$ cat src/rtl/comnet_master.sv
// comnet_master: serial command master for the comnet SDa/SCl/RDa link.
// Takes one parallel request (rw, addr, wdata) at a time. It sends a start
// condition, a 42-bit frame MSB first and a stop condition. For reads it waits
// GAP idle cycles, gives one load pulse, then clocks 32 return bits in from RDa.
// Ports:
//   clk, rst                 system clock, async active-high reset
//   req_valid/req_ready      request handshake (accept on valid & ready)
//   req_rw/addr/wdata        request payload (1=read)
//   rsp_valid/rsp_rdata      end-of-transaction pulse / last read data
//   busy                     transaction in progress
//   SDa, SCl                 serial data/clock to slave
//   RDa                      serial return data from slave
module comnet_master #(
    parameter int unsigned HALF = 4,
    parameter int unsigned GAP  = 16
) (
    input  logic        clk,
    input  logic        rst,
    input  logic        req_valid,
    output logic        req_ready,
    input  logic        req_rw,
    input  logic [7:0]  req_addr,
    input  logic [31:0] req_wdata,
    output logic        rsp_valid,
    output logic [31:0] rsp_rdata,
    output logic        busy,
    output logic        SDa,
    output logic        SCl,
    input  logic        RDa
);

    localparam int unsigned CNT_MAX = (HALF > GAP) ? HALF : GAP;
    localparam int unsigned CW      = $clog2(CNT_MAX) + 1;
    localparam int unsigned FW      = 42;
    localparam logic [CW-1:0] HALF_END = CW'(HALF - 1);
    localparam logic [CW-1:0] GAP_END  = CW'(GAP - 1);

    typedef enum logic [3:0] {
        IDLE, START, BIT_LO, BIT_HI, STOP_LO, STOP_HI,
        GAPW, LD_LO, LD_HI, RD_LO, RD_HI, DONE
    } state_t;

    state_t          state_q, state_d;
    logic [CW-1:0]   cnt_q, cnt_d;
    logic [5:0]      idx_q, idx_d;
    logic [FW-1:0]   frame_q, frame_d;
    logic            rw_q, rw_d;
    logic [30:0]     shreg_q, shreg_d;
    logic [31:0]     rdata_d;
    logic            sda_d, scl_d, rsp_valid_d, ready_d;
    logic            half_done;

    assign half_done = (cnt_q == HALF_END);

    // Next state, datapath and next registered outputs
    always_comb begin
        state_d     = state_q;
        idx_d       = idx_q;
        frame_d     = frame_q;
        rw_d        = rw_q;
        shreg_d     = shreg_q;
        rdata_d     = rsp_rdata;
        sda_d       = 1'b1;
        scl_d       = 1'b1;
        rsp_valid_d = 1'b0;
        ready_d     = 1'b0;
        cnt_d       = '0;

        case (state_q)
            IDLE: begin
                if (req_valid && req_ready) begin
                    frame_d = {req_rw, req_addr, req_wdata, 1'b0};
                    rw_d    = req_rw;
                    state_d = START;
                end
            end
            START: begin
                if (half_done) begin
                    idx_d   = 6'd41;
                    state_d = BIT_LO;
                end
            end
            BIT_LO:  if (half_done) state_d = BIT_HI;
            BIT_HI: begin
                if (half_done) begin
                    if (idx_q == 6'd0) begin
                        state_d = STOP_LO;
                    end else begin
                        idx_d   = idx_q - 6'd1;
                        state_d = BIT_LO;
                    end
                end
            end
            STOP_LO: if (half_done) state_d = STOP_HI;
            STOP_HI: if (half_done) state_d = GAPW;
            GAPW:    if (cnt_q == GAP_END) state_d = rw_q ? LD_LO : DONE;
            LD_LO:   if (half_done) state_d = LD_HI;
            LD_HI: begin
                if (half_done) begin
                    idx_d   = 6'd31;
                    state_d = RD_LO;
                end
            end
            RD_LO:   if (half_done) state_d = RD_HI;
            RD_HI: begin
                // Sample RDa on the last cycle of the high phase, MSB first
                if (half_done) begin
                    shreg_d = {shreg_q[29:0], RDa};
                    if (idx_q == 6'd0) begin
                        rdata_d = {shreg_q, RDa};
                        state_d = DONE;
                    end else begin
                        idx_d   = idx_q - 6'd1;
                        state_d = RD_LO;
                    end
                end
            end
            DONE:    state_d = IDLE;
            default: state_d = IDLE;
        endcase

        // Phase counter restarts on every state entry, parked in IDLE
        if (state_d == state_q && state_d != IDLE)
            cnt_d = cnt_q + CW'(1);

        // Line levels follow the state being entered so they are registered
        case (state_d)
            START, STOP_HI: sda_d = 1'b0;
            STOP_LO: begin
                sda_d = 1'b0;
                scl_d = 1'b0;
            end
            BIT_LO: begin
                sda_d = frame_d[idx_d];
                scl_d = 1'b0;
            end
            BIT_HI:        sda_d = frame_d[idx_d];
            LD_LO, RD_LO:  scl_d = 1'b0;
            default: ;
        endcase

        rsp_valid_d = (state_d == DONE);
        ready_d     = (state_d == IDLE);
    end

    // State and output registers
    always_ff @(posedge clk or posedge rst) begin
        if (rst) begin
            state_q   <= IDLE;
            cnt_q     <= '0;
            idx_q     <= '0;
            frame_q   <= '0;
            rw_q      <= 1'b0;
            shreg_q   <= '0;
            SDa       <= 1'b1;
            SCl       <= 1'b1;
            req_ready <= 1'b1;
            busy      <= 1'b0;
            rsp_valid <= 1'b0;
            rsp_rdata <= '0;
        end else begin
            state_q   <= state_d;
            cnt_q     <= cnt_d;
            idx_q     <= idx_d;
            frame_q   <= frame_d;
            rw_q      <= rw_d;
            shreg_q   <= shreg_d;
            SDa       <= sda_d;
            SCl       <= scl_d;
            req_ready <= ready_d;
            busy      <= ~ready_d;
            rsp_valid <= rsp_valid_d;
            rsp_rdata <= rdata_d;
        end
    end

endmodule

$ cat config.mk
export PLATFORM = asap7
export DESIGN_NAME = comnet_master
export DESIGN_NICKNAME = d
export VERILOG_FILES = /design/src/rtl/comnet_master.sv
export SDC_FILE = /design/constraint.sdc
export NUM_CORES = 1
export LEC_CHECK = 0
export ABC_AREA = 1
export BUFFER_PORTS_ARGS = -buffer_cell BUFx2_ASAP7_75t_R
export CORE_ASPECT_RATIO = 0.9
export CORE_MARGIN = 1
export CORE_UTILIZATION = 50
export CORNER = TC
export CTS_BUF_LIST = BUFx8_ASAP7_75t_R
export DETAILED_ROUTE_END_ITERATION = 10
export GPL_ROUTABILITY_DRIVEN = 0
export PLACE_DENSITY_LB_ADDON = 0.3
export SETUP_SLACK_MARGIN = 15.0
export SYNTH_ARGS = -nofsm -noshare
export SYNTH_HDL_FRONTEND = slang
export SYNTH_SLANG_ARGS = --single-unit
$ cat constraint.sdc
# times in ps, capacitances in fF
create_clock -name clk -period 507 [get_ports clk]
set_clock_uncertainty 20 [all_clocks]
set_input_delay 25.35 -clock clk [delete_from_list [all_inputs] [get_ports clk]]
set_output_delay 25.35 -clock clk [all_outputs]
set_load 1 [all_outputs]
$ cat asap7_excerpts/config.mk
# From asap7/config.mk (excerpt)
# The design's config.mk overrides what is set with ?=.
export DONT_USE_CELLS          = *x1p*_ASAP7* *xp*_ASAP7*
export DONT_USE_CELLS          += SDF* ICG*
export PLACE_DENSITY ?= 0.60
export MIN_ROUTING_LAYER       ?= M2
export MIN_CLK_ROUTING_LAYER   ?= M4
export MAX_ROUTING_LAYER       ?= M7
$ cat asap7_excerpts/tech.lef
# From asap7/lef/asap7_tech_1x_201209.lef (excerpt)
LAYER M1
  TYPE ROUTING ;
  DIRECTION VERTICAL ;
  PITCH 0.036 ;
  WIDTH 0.018 ;
END M1
LAYER M2
  TYPE ROUTING ;
  DIRECTION HORIZONTAL ;
  WIDTH 0.018 ;
  PITCH 0.045 0.036 ;
END M2
LAYER M3
  TYPE ROUTING ;
  DIRECTION VERTICAL ;
  PITCH 0.036 ;
  WIDTH 0.018 ;
END M3
LAYER M4
  TYPE ROUTING ;
  DIRECTION HORIZONTAL ;
  PITCH 0.048 ;
  WIDTH 0.024 ;
END M4
LAYER M5
  TYPE ROUTING ;
  DIRECTION VERTICAL ;
  PITCH 0.048 ;
  WIDTH 0.024 ;
END M5
LAYER M6
  TYPE ROUTING ;
  DIRECTION HORIZONTAL ;
  PITCH 0.064 ;
  WIDTH 0.032 ;
END M6
LAYER M7
  TYPE ROUTING ;
  DIRECTION VERTICAL ;
  PITCH 0.064 ;
  WIDTH 0.032 ;
  TYPE ROUTING ;
  DIRECTION VERTICAL ;
END M7
# From asap7/lef/asap7sc7p5t_28_R_1x_220121a.lef (excerpt)
SITE asap7sc7p5t
  CLASS CORE ;
  SIZE 0.054 BY 0.270 ;
END asap7sc7p5t
$ cat asap7_excerpts/setRC.tcl
# From asap7/setRC.tcl (excerpt)
# kohm/um and fF/um, for estimates until the routed wires are extracted.
set_layer_rc -layer M2 -resistance 4.62311E-02 -capacitance 1.84542E-01
set_layer_rc -layer M3 -resistance 3.63251E-02 -capacitance 1.53955E-01
set_layer_rc -layer M4 -resistance 2.03083E-02 -capacitance 1.89434E-01
set_layer_rc -layer M5 -resistance 1.93005E-02 -capacitance 1.71593E-01
set_layer_rc -layer M6 -resistance 1.18619E-02 -capacitance 1.76146E-01
set_layer_rc -layer M7 -resistance 1.25311E-02 -capacitance 1.47030E-01
set_wire_rc -signal -resistance 3.23151E-02 -capacitance 1.73323E-01
set_wire_rc -clock -resistance 5.13971E-02 -capacitance 1.44549E-01
$ cat asap7_excerpts/cells.lib
/* Excerpt of the cell library that the flow read, with its values unchanged. It holds, for a
   selection of cell families, the type with the most instances after synthesis. Some cells of the
   worst setup path after synthesis are included. Some of that path's arcs have their delay table,
   in full. Units and nominal conditions, the same in each file, are given once. Other cells,
   attributes and tables are omitted. */
/* asap7/lib/NLDM/asap7sc7p5t_AO_RVT_TT_nldm_211120.lib.gz */
library (asap7sc7p5t_AO_RVT_TT_nldm_211120) {
  delay_model : table_lookup;
  capacitive_load_unit (1,ff);
  leakage_power_unit : "1pW";
  time_unit : "1ps";
  voltage_unit : "1V";
  input_threshold_pct_fall : 50;
  input_threshold_pct_rise : 50;
  nom_temperature : 25;
  nom_voltage : 0.7;
  output_threshold_pct_fall : 50;
  output_threshold_pct_rise : 50;
  slew_lower_threshold_pct_fall : 10;
  slew_lower_threshold_pct_rise : 10;
  slew_upper_threshold_pct_fall : 90;
  slew_upper_threshold_pct_rise : 90;
  operating_conditions (PVT_0P7V_25C) {
    process : 1;
    temperature : 25;
    voltage : 0.7;
  }
  cell (AO21x1_ASAP7_75t_R) {
    area : 0.08748;
    leakage_power () {
      value : 121.333;
    }
    pin (Y) {
      direction : output;
      function : "(A1 * A2) + (B)";
    }
    pin (A1) {
      direction : input;
      capacitance : 0.556025;
    }
    pin (A2) {
      direction : input;
      capacitance : 0.57002;
    }
    pin (B) {
      direction : input;
      capacitance : 0.570737;
    }
  }
}
/* asap7/lib/NLDM/asap7sc7p5t_INVBUF_RVT_TT_nldm_220122.lib.gz */
library (asap7sc7p5t_INVBUF_RVT_TT_nldm_211120) {
  cell (INVx1_ASAP7_75t_R) {
    area : 0.04374;
    leakage_power () {
      value : 51.1588;
    }
    pin (Y) {
      direction : output;
      function : "!A";
    }
    pin (A) {
      direction : input;
      capacitance : 0.619928;
    }
  }
}
/* asap7/lib/NLDM/asap7sc7p5t_OA_RVT_TT_nldm_211120.lib.gz */
library (asap7sc7p5t_OA_RVT_TT_nldm_211120) {
  lu_table_template (delay_template_7x7_x1) {
    variable_1 : input_net_transition;
    variable_2 : total_output_net_capacitance;
  }
  cell (OAI21x1_ASAP7_75t_R) {
    area : 0.11664;
    pin (Y) {
      direction : output;
      function : "(!A1 * !A2) + (!B)";
      timing () {
        related_pin : "A1";
        timing_sense : negative_unate;
        timing_type : combinational;
        cell_rise (delay_template_7x7_x1) {
          index_1 ("5, 10, 20, 40, 80, 160, 320");
          index_2 ("0.72, 1.44, 2.88, 5.76, 11.52, 23.04, 46.08");
          values ( \
            "10.3316, 13.1814, 18.8372, 30.0249, 52.3277, 96.8692, 185.869", \
            "11.8486, 14.727, 20.4185, 31.5702, 53.9106, 98.4307, 187.404", \
            "14.9952, 18.023, 23.7343, 34.8714, 57.1136, 101.681, 190.586", \
            "19.4931, 23.4895, 30.292, 41.7025, 63.7443, 108.134, 197.146", \
            "25.6414, 30.8957, 39.9554, 54.438, 77.4349, 121.961, 210.727", \
            "34.0132, 41.0289, 53.0984, 72.1754, 102.44, 149.52, 238.686", \
            "46.4748, 55.475, 71.1027, 96.6761, 136.315, 198.535, 293.891" \
          );
        }
      }
    }
    pin (A1) {
      direction : input;
      capacitance : 1.1124;
    }
    pin (A2) {
      direction : input;
      capacitance : 0.952497;
    }
    pin (B) {
      direction : input;
      capacitance : 1.25069;
    }
  }
}
/* asap7/lib/NLDM/asap7sc7p5t_SEQ_RVT_TT_nldm_220123.lib */
library (asap7sc7p5t_SEQ_RVT_TT_nldm_220123) {
  cell (DFFASRHQNx1_ASAP7_75t_R) {
    area : 0.37908;
    leakage_power () {
      value : 288.555;
    }
    pin (QN) {
      direction : output;
      function : "IQN";
    }
    pin (CLK) {
      direction : input;
      capacitance : 0.462899;
    }
    pin (D) {
      direction : input;
      capacitance : 0.561679;
    }
    pin (RESETN) {
      direction : input;
      capacitance : 0.73979;
    }
    pin (SETN) {
      direction : input;
      capacitance : 1.07945;
    }
    ff (IQN,IQNN) {
      clear : "!SETN";
      clocked_on : "CLK";
      next_state : "!D";
      preset : "!RESETN";
    }
  }
}
/* asap7/lib/NLDM/asap7sc7p5t_SIMPLE_RVT_TT_nldm_211120.lib.gz */
library (asap7sc7p5t_SIMPLE_RVT_TT_nldm_211120) {
  lu_table_template (delay_template_7x7_x1) {
    variable_1 : input_net_transition;
    variable_2 : total_output_net_capacitance;
  }
  cell (NAND2x2_ASAP7_75t_R) {
    area : 0.1458;
    pin (Y) {
      direction : output;
      function : "(!A) + (!B)";
      timing () {
        related_pin : "B";
        timing_sense : negative_unate;
        timing_type : combinational;
        cell_fall (delay_template_7x7_x1) {
          index_1 ("5, 10, 20, 40, 80, 160, 320");
          index_2 ("1.44, 2.88, 5.76, 11.52, 23.04, 46.08, 92.16");
          values ( \
            "6.6907, 8.81824, 12.998, 21.2762, 37.8452, 70.8431, 136.907", \
            "8.28015, 10.4692, 14.6821, 22.9604, 39.4887, 72.4821, 138.552", \
            "10.3667, 13.2746, 17.8812, 26.0806, 42.7069, 75.7396, 141.691", \
            "13.0418, 17.0663, 23.338, 32.9277, 49.4609, 82.2981, 148.243", \
            "16.1875, 21.5632, 30.1308, 43.3229, 62.8955, 95.7651, 161.889", \
            "19.5109, 26.8865, 38.7054, 56.6255, 83.0097, 122.877, 189.065", \
            "21.7025, 32.0302, 47.9906, 72.6383, 109.152, 162.403, 242.43" \
          );
        }
      }
    }
    pin (A) {
      direction : input;
      capacitance : 1.92205;
    }
    pin (B) {
      direction : input;
      capacitance : 2.03952;
    }
  }
  cell (NOR2x2_ASAP7_75t_R) {
    area : 0.1458;
    pin (Y) {
      direction : output;
      function : "(!A * !B)";
      timing () {
        related_pin : "A";
        timing_sense : negative_unate;
        timing_type : combinational;
        cell_rise (delay_template_7x7_x1) {
          index_1 ("5, 10, 20, 40, 80, 160, 320");
          index_2 ("1.44, 2.88, 5.76, 11.52, 23.04, 46.08, 92.16");
          values ( \
            "9.42473, 12.3153, 18.0024, 29.2776, 51.7681, 96.7169, 186.599", \
            "10.9319, 13.8412, 19.5567, 30.8409, 53.3391, 98.3042, 188.183", \
            "13.3093, 16.5588, 22.3175, 33.6461, 56.1678, 101.148, 191.059", \
            "16.4824, 20.3832, 27.1956, 38.9716, 61.5099, 106.616, 196.553", \
            "20.5685, 25.7308, 34.2541, 48.2989, 72.3096, 117.356, 207.345", \
            "25.0246, 32.1889, 43.6669, 61.4673, 90.4907, 138.681, 228.939", \
            "29.5983, 39.4457, 55.1439, 79.2723, 115.73, 174.693, 270.315" \
          );
        }
      }
    }
    pin (A) {
      direction : input;
      capacitance : 1.93079;
    }
    pin (B) {
      direction : input;
      capacitance : 2.05083;
    }
  }
}
=== Use of the excerpt's cells after synthesis ===
{| class="wikitable"
|+ Cells by type
! cell !! count !! area of all instances (µm²)
|-
| DFFASRHQNx1 || 126 || 47.764
|-
| AO21x1 || 110 || 9.623
|-
| INVx1 || 110 || 4.811
|-
| OAI21x1 || 53 || 6.182
|-
| NOR2x2 || 12 || 1.750
|-
| NAND2x2 || 10 || 1.458
|-
| other types (22) || 287 || 27.308
|-
| all cells || 708 || 98.896
|}

=== Cell delays on the worst setup path before layout ===
No wires, ideal clock.

* Kind: reg2reg
* Launch clock arrival: 0.0 ps

{| class="wikitable"
|+ Arc by arc
! cell !! arc !! transitions !! input slew (ps) !! fanout !! load (fF) !! arc delay (ps)
|-
| DFFASRHQNx1 || CLK->QN || rise->fall || 0.0 || 6 || 6.80 || 82.8
|-
| INVx3 || A->Y || fall->rise || 62.9 || 4 || 4.56 || 24.8
|-
| NAND2x2 || B->Y || rise->fall || 28.7 || 2 || 3.06 || 15.3
|-
| NOR2x2 || B->Y || fall->rise || 19.9 || 10 || 7.39 || 25.0
|-
| NOR2x2 || A->Y || rise->fall || 37.5 || 9 || 10.01 || 34.4
|-
| NAND2x2 || B->Y || fall->rise || 43.1 || 1 || 1.86 || 19.9
|-
| NOR2x2 || A->Y || rise->fall || 21.2 || 9 || 10.71 || 29.8
|-
| NOR2x2 || A->Y || fall->rise || 42.5 || 8 || 7.41 || 31.1
|-
| BUFx12f || A->Y || rise->rise || 41.8 || 10 || 11.77 || 28.1
|-
| NAND2x1 || B->Y || rise->fall || 15.1 || 1 || 0.55 || 8.6
|-
| AO21x1 || A1->Y || fall->fall || 9.2 || 1 || 0.95 || 21.9
|-
| NAND2x1 || A->Y || fall->rise || 12.6 || 1 || 0.95 || 14.0
|-
| OAI21x1 || A2->Y || rise->fall || 16.0 || 1 || 0.95 || 11.1
|-
| OAI21x1 || A2->Y || fall->rise || 18.3 || 1 || 0.96 || 14.8
|-
| AOI21x1 || A2->Y || rise->fall || 17.6 || 1 || 1.10 || 11.7
|-
| OAI21x1 || A1->Y || fall->rise || 14.4 || 1 || 0.56 || 12.6
|}

* Arrival: 385.8 ps
* Required time: 463.8 ps
* Path slack: 78.0 ps

==> flow_metrics.py <==
metrics = {
    "floorplan": {
        "coreArea_sq_um": 196,
        "start_util_pct": 50.5,
        "die_y_um": 15.3,
        "die-area_sq_um": 258,
        "ios": 82,
        "die_x_um": 16.8,
        "rows": 49,
    },
    "logic_synthesis": {
        "synth.most_common_cell": "DFFASRHQNx1",
        "ys.flop_type": "DFFASRHQNx1",
        "yosysUniqueCellTypes": 28,
        "synthArstFlopShare_pct": 100,
        "yosys_register_bits": 126,
        "ys_warn_count": 1,
        "synthCells": 708,
        "seq_area_frac_synth_pct": 48.3,
        "synthTopCellsByCount": "126 x DFFASRHQNx1, 110 x AO21x1, 110 x INVx1",
        "synth_top_area_cell": "DFFASRHQNx1",
        "synth.area.top_cells": "DFFASRHQNx1 48%, AO21x1 9.7%, NOR2x1 9.3%, OAI21x1 6.3%, NAND2x1 5.1%",
        "synth_area_sq_um": 98.9,
        "avgSynthCellArea_sq_um": 0.140,
        "synth_top_area_share_pct": 48.3,
    },
    "power": {
        "switching_share_pct": 31.5,
        "pwr-share-clk_pct": 54.4,
        "p_per_area_nw_per_um2": 3970,
        "p_switching_w": 0.000157,
        "vdd_drop_max_uv": 2120,
        "p_seq_share_pct": 39.2,
        "p_leak_nw": 107,
        "p_total_w": 0.000499,
        "p_int_w": 0.000342,
        "pwr-share-comb_pct": 6.4,
    },
    "routing": {
        "firstDrtPassIters": 4,
        "dr_total_vias": 6944,
        "ant_nets": 0,
        "drc": 0,
        "drt_iter0_markers": 149,
        "wl_per_cell_um": 1.56,
        "viasPerCell": 6.08,
        "wl_um": 1780,
    },
    "timing": {
        "rsz0062_at_grt": "no",
        "finalSetupViolCount": 0,
        "fmax_ghz": 2.13,
        "relSlewSlack_pct": 34.3,
        "tightestPinTransition_ps": 210,
        "hold_viol_final": 0,
        "period_needed_ps": 469,
        "slew_violations": 0,
        "period_share_pct": 92.5,
        "setup_tns_ps": 0,
        "fin_ws_ps": 38.2,
    },
    "setup_path": {
        "cp_slowest_cell": "DFFASRHQNx1",
        "max_stage_delay_ps": 102,
        "path_max_fanout": 16,
        "cp.required_ps": 542,
        "path_cells": "NAND2x2 > NOR2x1 > NAND2x1 > INVx2 > BUFx6f > NAND2x1 > BUFx2 > OAI21x1 > NAND3x1 > AOI21x1 > OAI21x1 > AOI21x1 > NOR2x1 > AOI21x1 > NAND2x1 > OAI21x1",
        "end_kind": "flop",
        "critPathArrivalTime_ps": 504,
        "crit_type": "flop to flop",
        "critPathLaunchType": "flop",
    },
    "placed_design": {
        "placedCellCount": 997,
        "portBuffers": 81,
        "dp_hpwl_um": 1250,
        "place_ws_ps": 42.7,
    },
    "final_layout": {
        "layout-drive-gt1-share_pct": 29.3,
        "fill_cells": 1022,
        "diodes": 0,
        "area_delta_synth_final_pct": 27.2,
        "finalCoreUtilization_pct": 64.3,
        "finalNonFillerCells": 1143,
        "fin_nets": 1077,
    },
    "grt": {
        "grt_pass1_vias": 6465,
        "overflow": 0,
        "grt_pass1_wl_um": 3020,
        "grtUsageTotal_pct": 8.97,
        "grt_max_degree": 65,
    },
    "cts": {
        "cts.reportedPaths.clkPinSlew_ps": 19,
        "clock-root-buffer": "BUFx8",
        "clkLatencyLatePin_ps": 64,
        "cts.path.max_buffers": 2,
        "cts_buffers": 17,
        "h-tree-depth": 4,
        "cts.sinks": 126,
        "cts_resized": 0,
        "cts_tree": "built",
    },
    "run": {
        "maxCapViolations": 0,
    },
    "outcome": {
        "status": "completed",
    },
    "worst_hold_path": {
        "holdCritPathClass": "input pin to asynchronous set/reset pin",
    },
}
[registers in the layout (all words and copies together) (netlist names)]
register and flops:
frame_q 42, rsp_rdata 32, shreg_q 31, idx_q 6
cnt_q 5, state_q 4, SCl 1, SDa 1
busy 1, req_ready 1, rsp_valid 1, rw_q 1
[power groups by stage]
stage          registers (W)   logic, W  clock network, W
2_1_floorplan       0.000201  0.0000119                 0
3_3_place_gp        0.000201  0.0000200                 0
3_5_place_dp        0.000201  0.0000199                 0
4_1_cts             0.000196  0.0000312          0.000274
5_1_grt             0.000195  0.0000341          0.000283
6_report            0.000196  0.0000318          0.000271
[critical path, delay by kind of cell (launching register included)]
family | cells | cell delay (ps)
compound gates | 6 | 83
buf+inv | 3 | 99
flops | 1 | 102
simple gates | 7 | 147
[final cells by class]
class | count | area (sq um) | area share, %
clock buffers | 17 | 2.97 | 2.36
multi-input cells | 437 | 43.4 | 34.5
well taps | 98 | 2.86 | 2.27
clock inverters | 15 | 2.61 | 2.07
tie cells | 126 | 5.51 | 4.38
inverters | 117 | 5.32 | 4.23
flip-flops and latches | 126 | 47.8 | 38.0
repair buffers | 207 | 15.4 | 12.2
[metal layers]
layer / part of all wire [%] / wire, um / up-vias / global-route usage (%)
M3: 50 / 895 / 331 / 18.0
M5: 2.2 / 39 / 0 / 1.83
M7: 0 / 0 / - / 0
M4: 8.8 / 157 / 52 / 2.95
M1: - / - / 2760 / -
M6: 0 / 0 / 0 / 0
M2: 39 / 690 / 3801 / 21.1
[per-stage QoR]
stage	instance area, sq um	hold WS (ps)
finish	126	0.455
global route	126	0.0181
CTS	126	0.0893
detailed placement	112	33.1
global placement	112	33.6
floorplan	104	12.8
[cell families after synthesis]
group	share of synthesized area [%]
buf+inv	7.81
simple gates	22.4
xor+xnor	0.162
compound gates	21.3
other cells	0.0442
flops	48.3
[cell usage in the layout, fill, tap and decap left out]
cell type,instances
DFFASRHQNx1,126
NOR2x2,12
OA211x2,3
OA21x2,21
BUFx6f,2
INVx4,1
BUFx2,195
OAI22x1,1
AO221x1,1
INVx5,2
NAND2x2,10
NOR2x1,105
AO21x1,110
AND2x2,12
INVx2,5
CKINVDCx5p33,4
AND3x1,7
INVx3,5
INVx1,109
NOR3x1,2
INVx6,5
OAI21x1,53
TIEHIx1,126
BUFx3,10
AOI21x1,20
XOR2x2,1
OR4x1,1
CKINVDCx6p67,1
BUFx8,17
NAND2x1,58
AO32x1,1
OR3x1,6
NAND3x1,13
[final timing paths]
kind | startpoint | endpoint | slack, ps | depth (start not counted)
max | state_q[1]$_DFF_PP0_ | SDa$_DFF_PP1_ | 38 | 16
min | rst | shreg_q[3]$_DFFE_PP0P_ | 0.5 | 3
max reg2reg | state_q[1]$_DFF_PP0_ | SDa$_DFF_PP1_ | 38 | 16
min reg2reg | frame_q[41]$_DFF_PP0_ | frame_q[41]$_DFF_PP0_ | 34 | 1
max in group asynchronous | rst | frame_q[39]$_DFF_PP0_ | 324 | 4
min in group clk | req_rw | rw_q$_DFFE_PP0P_ | 3 | 5
[what timing repair did]
action / 4_1_cts / 5_1_grt
setup buffers: 0 / 0
hold buffers: 112 / 2
endpoints found under the hold margin: 103 / 2
(Power assumes the default switching activity.)
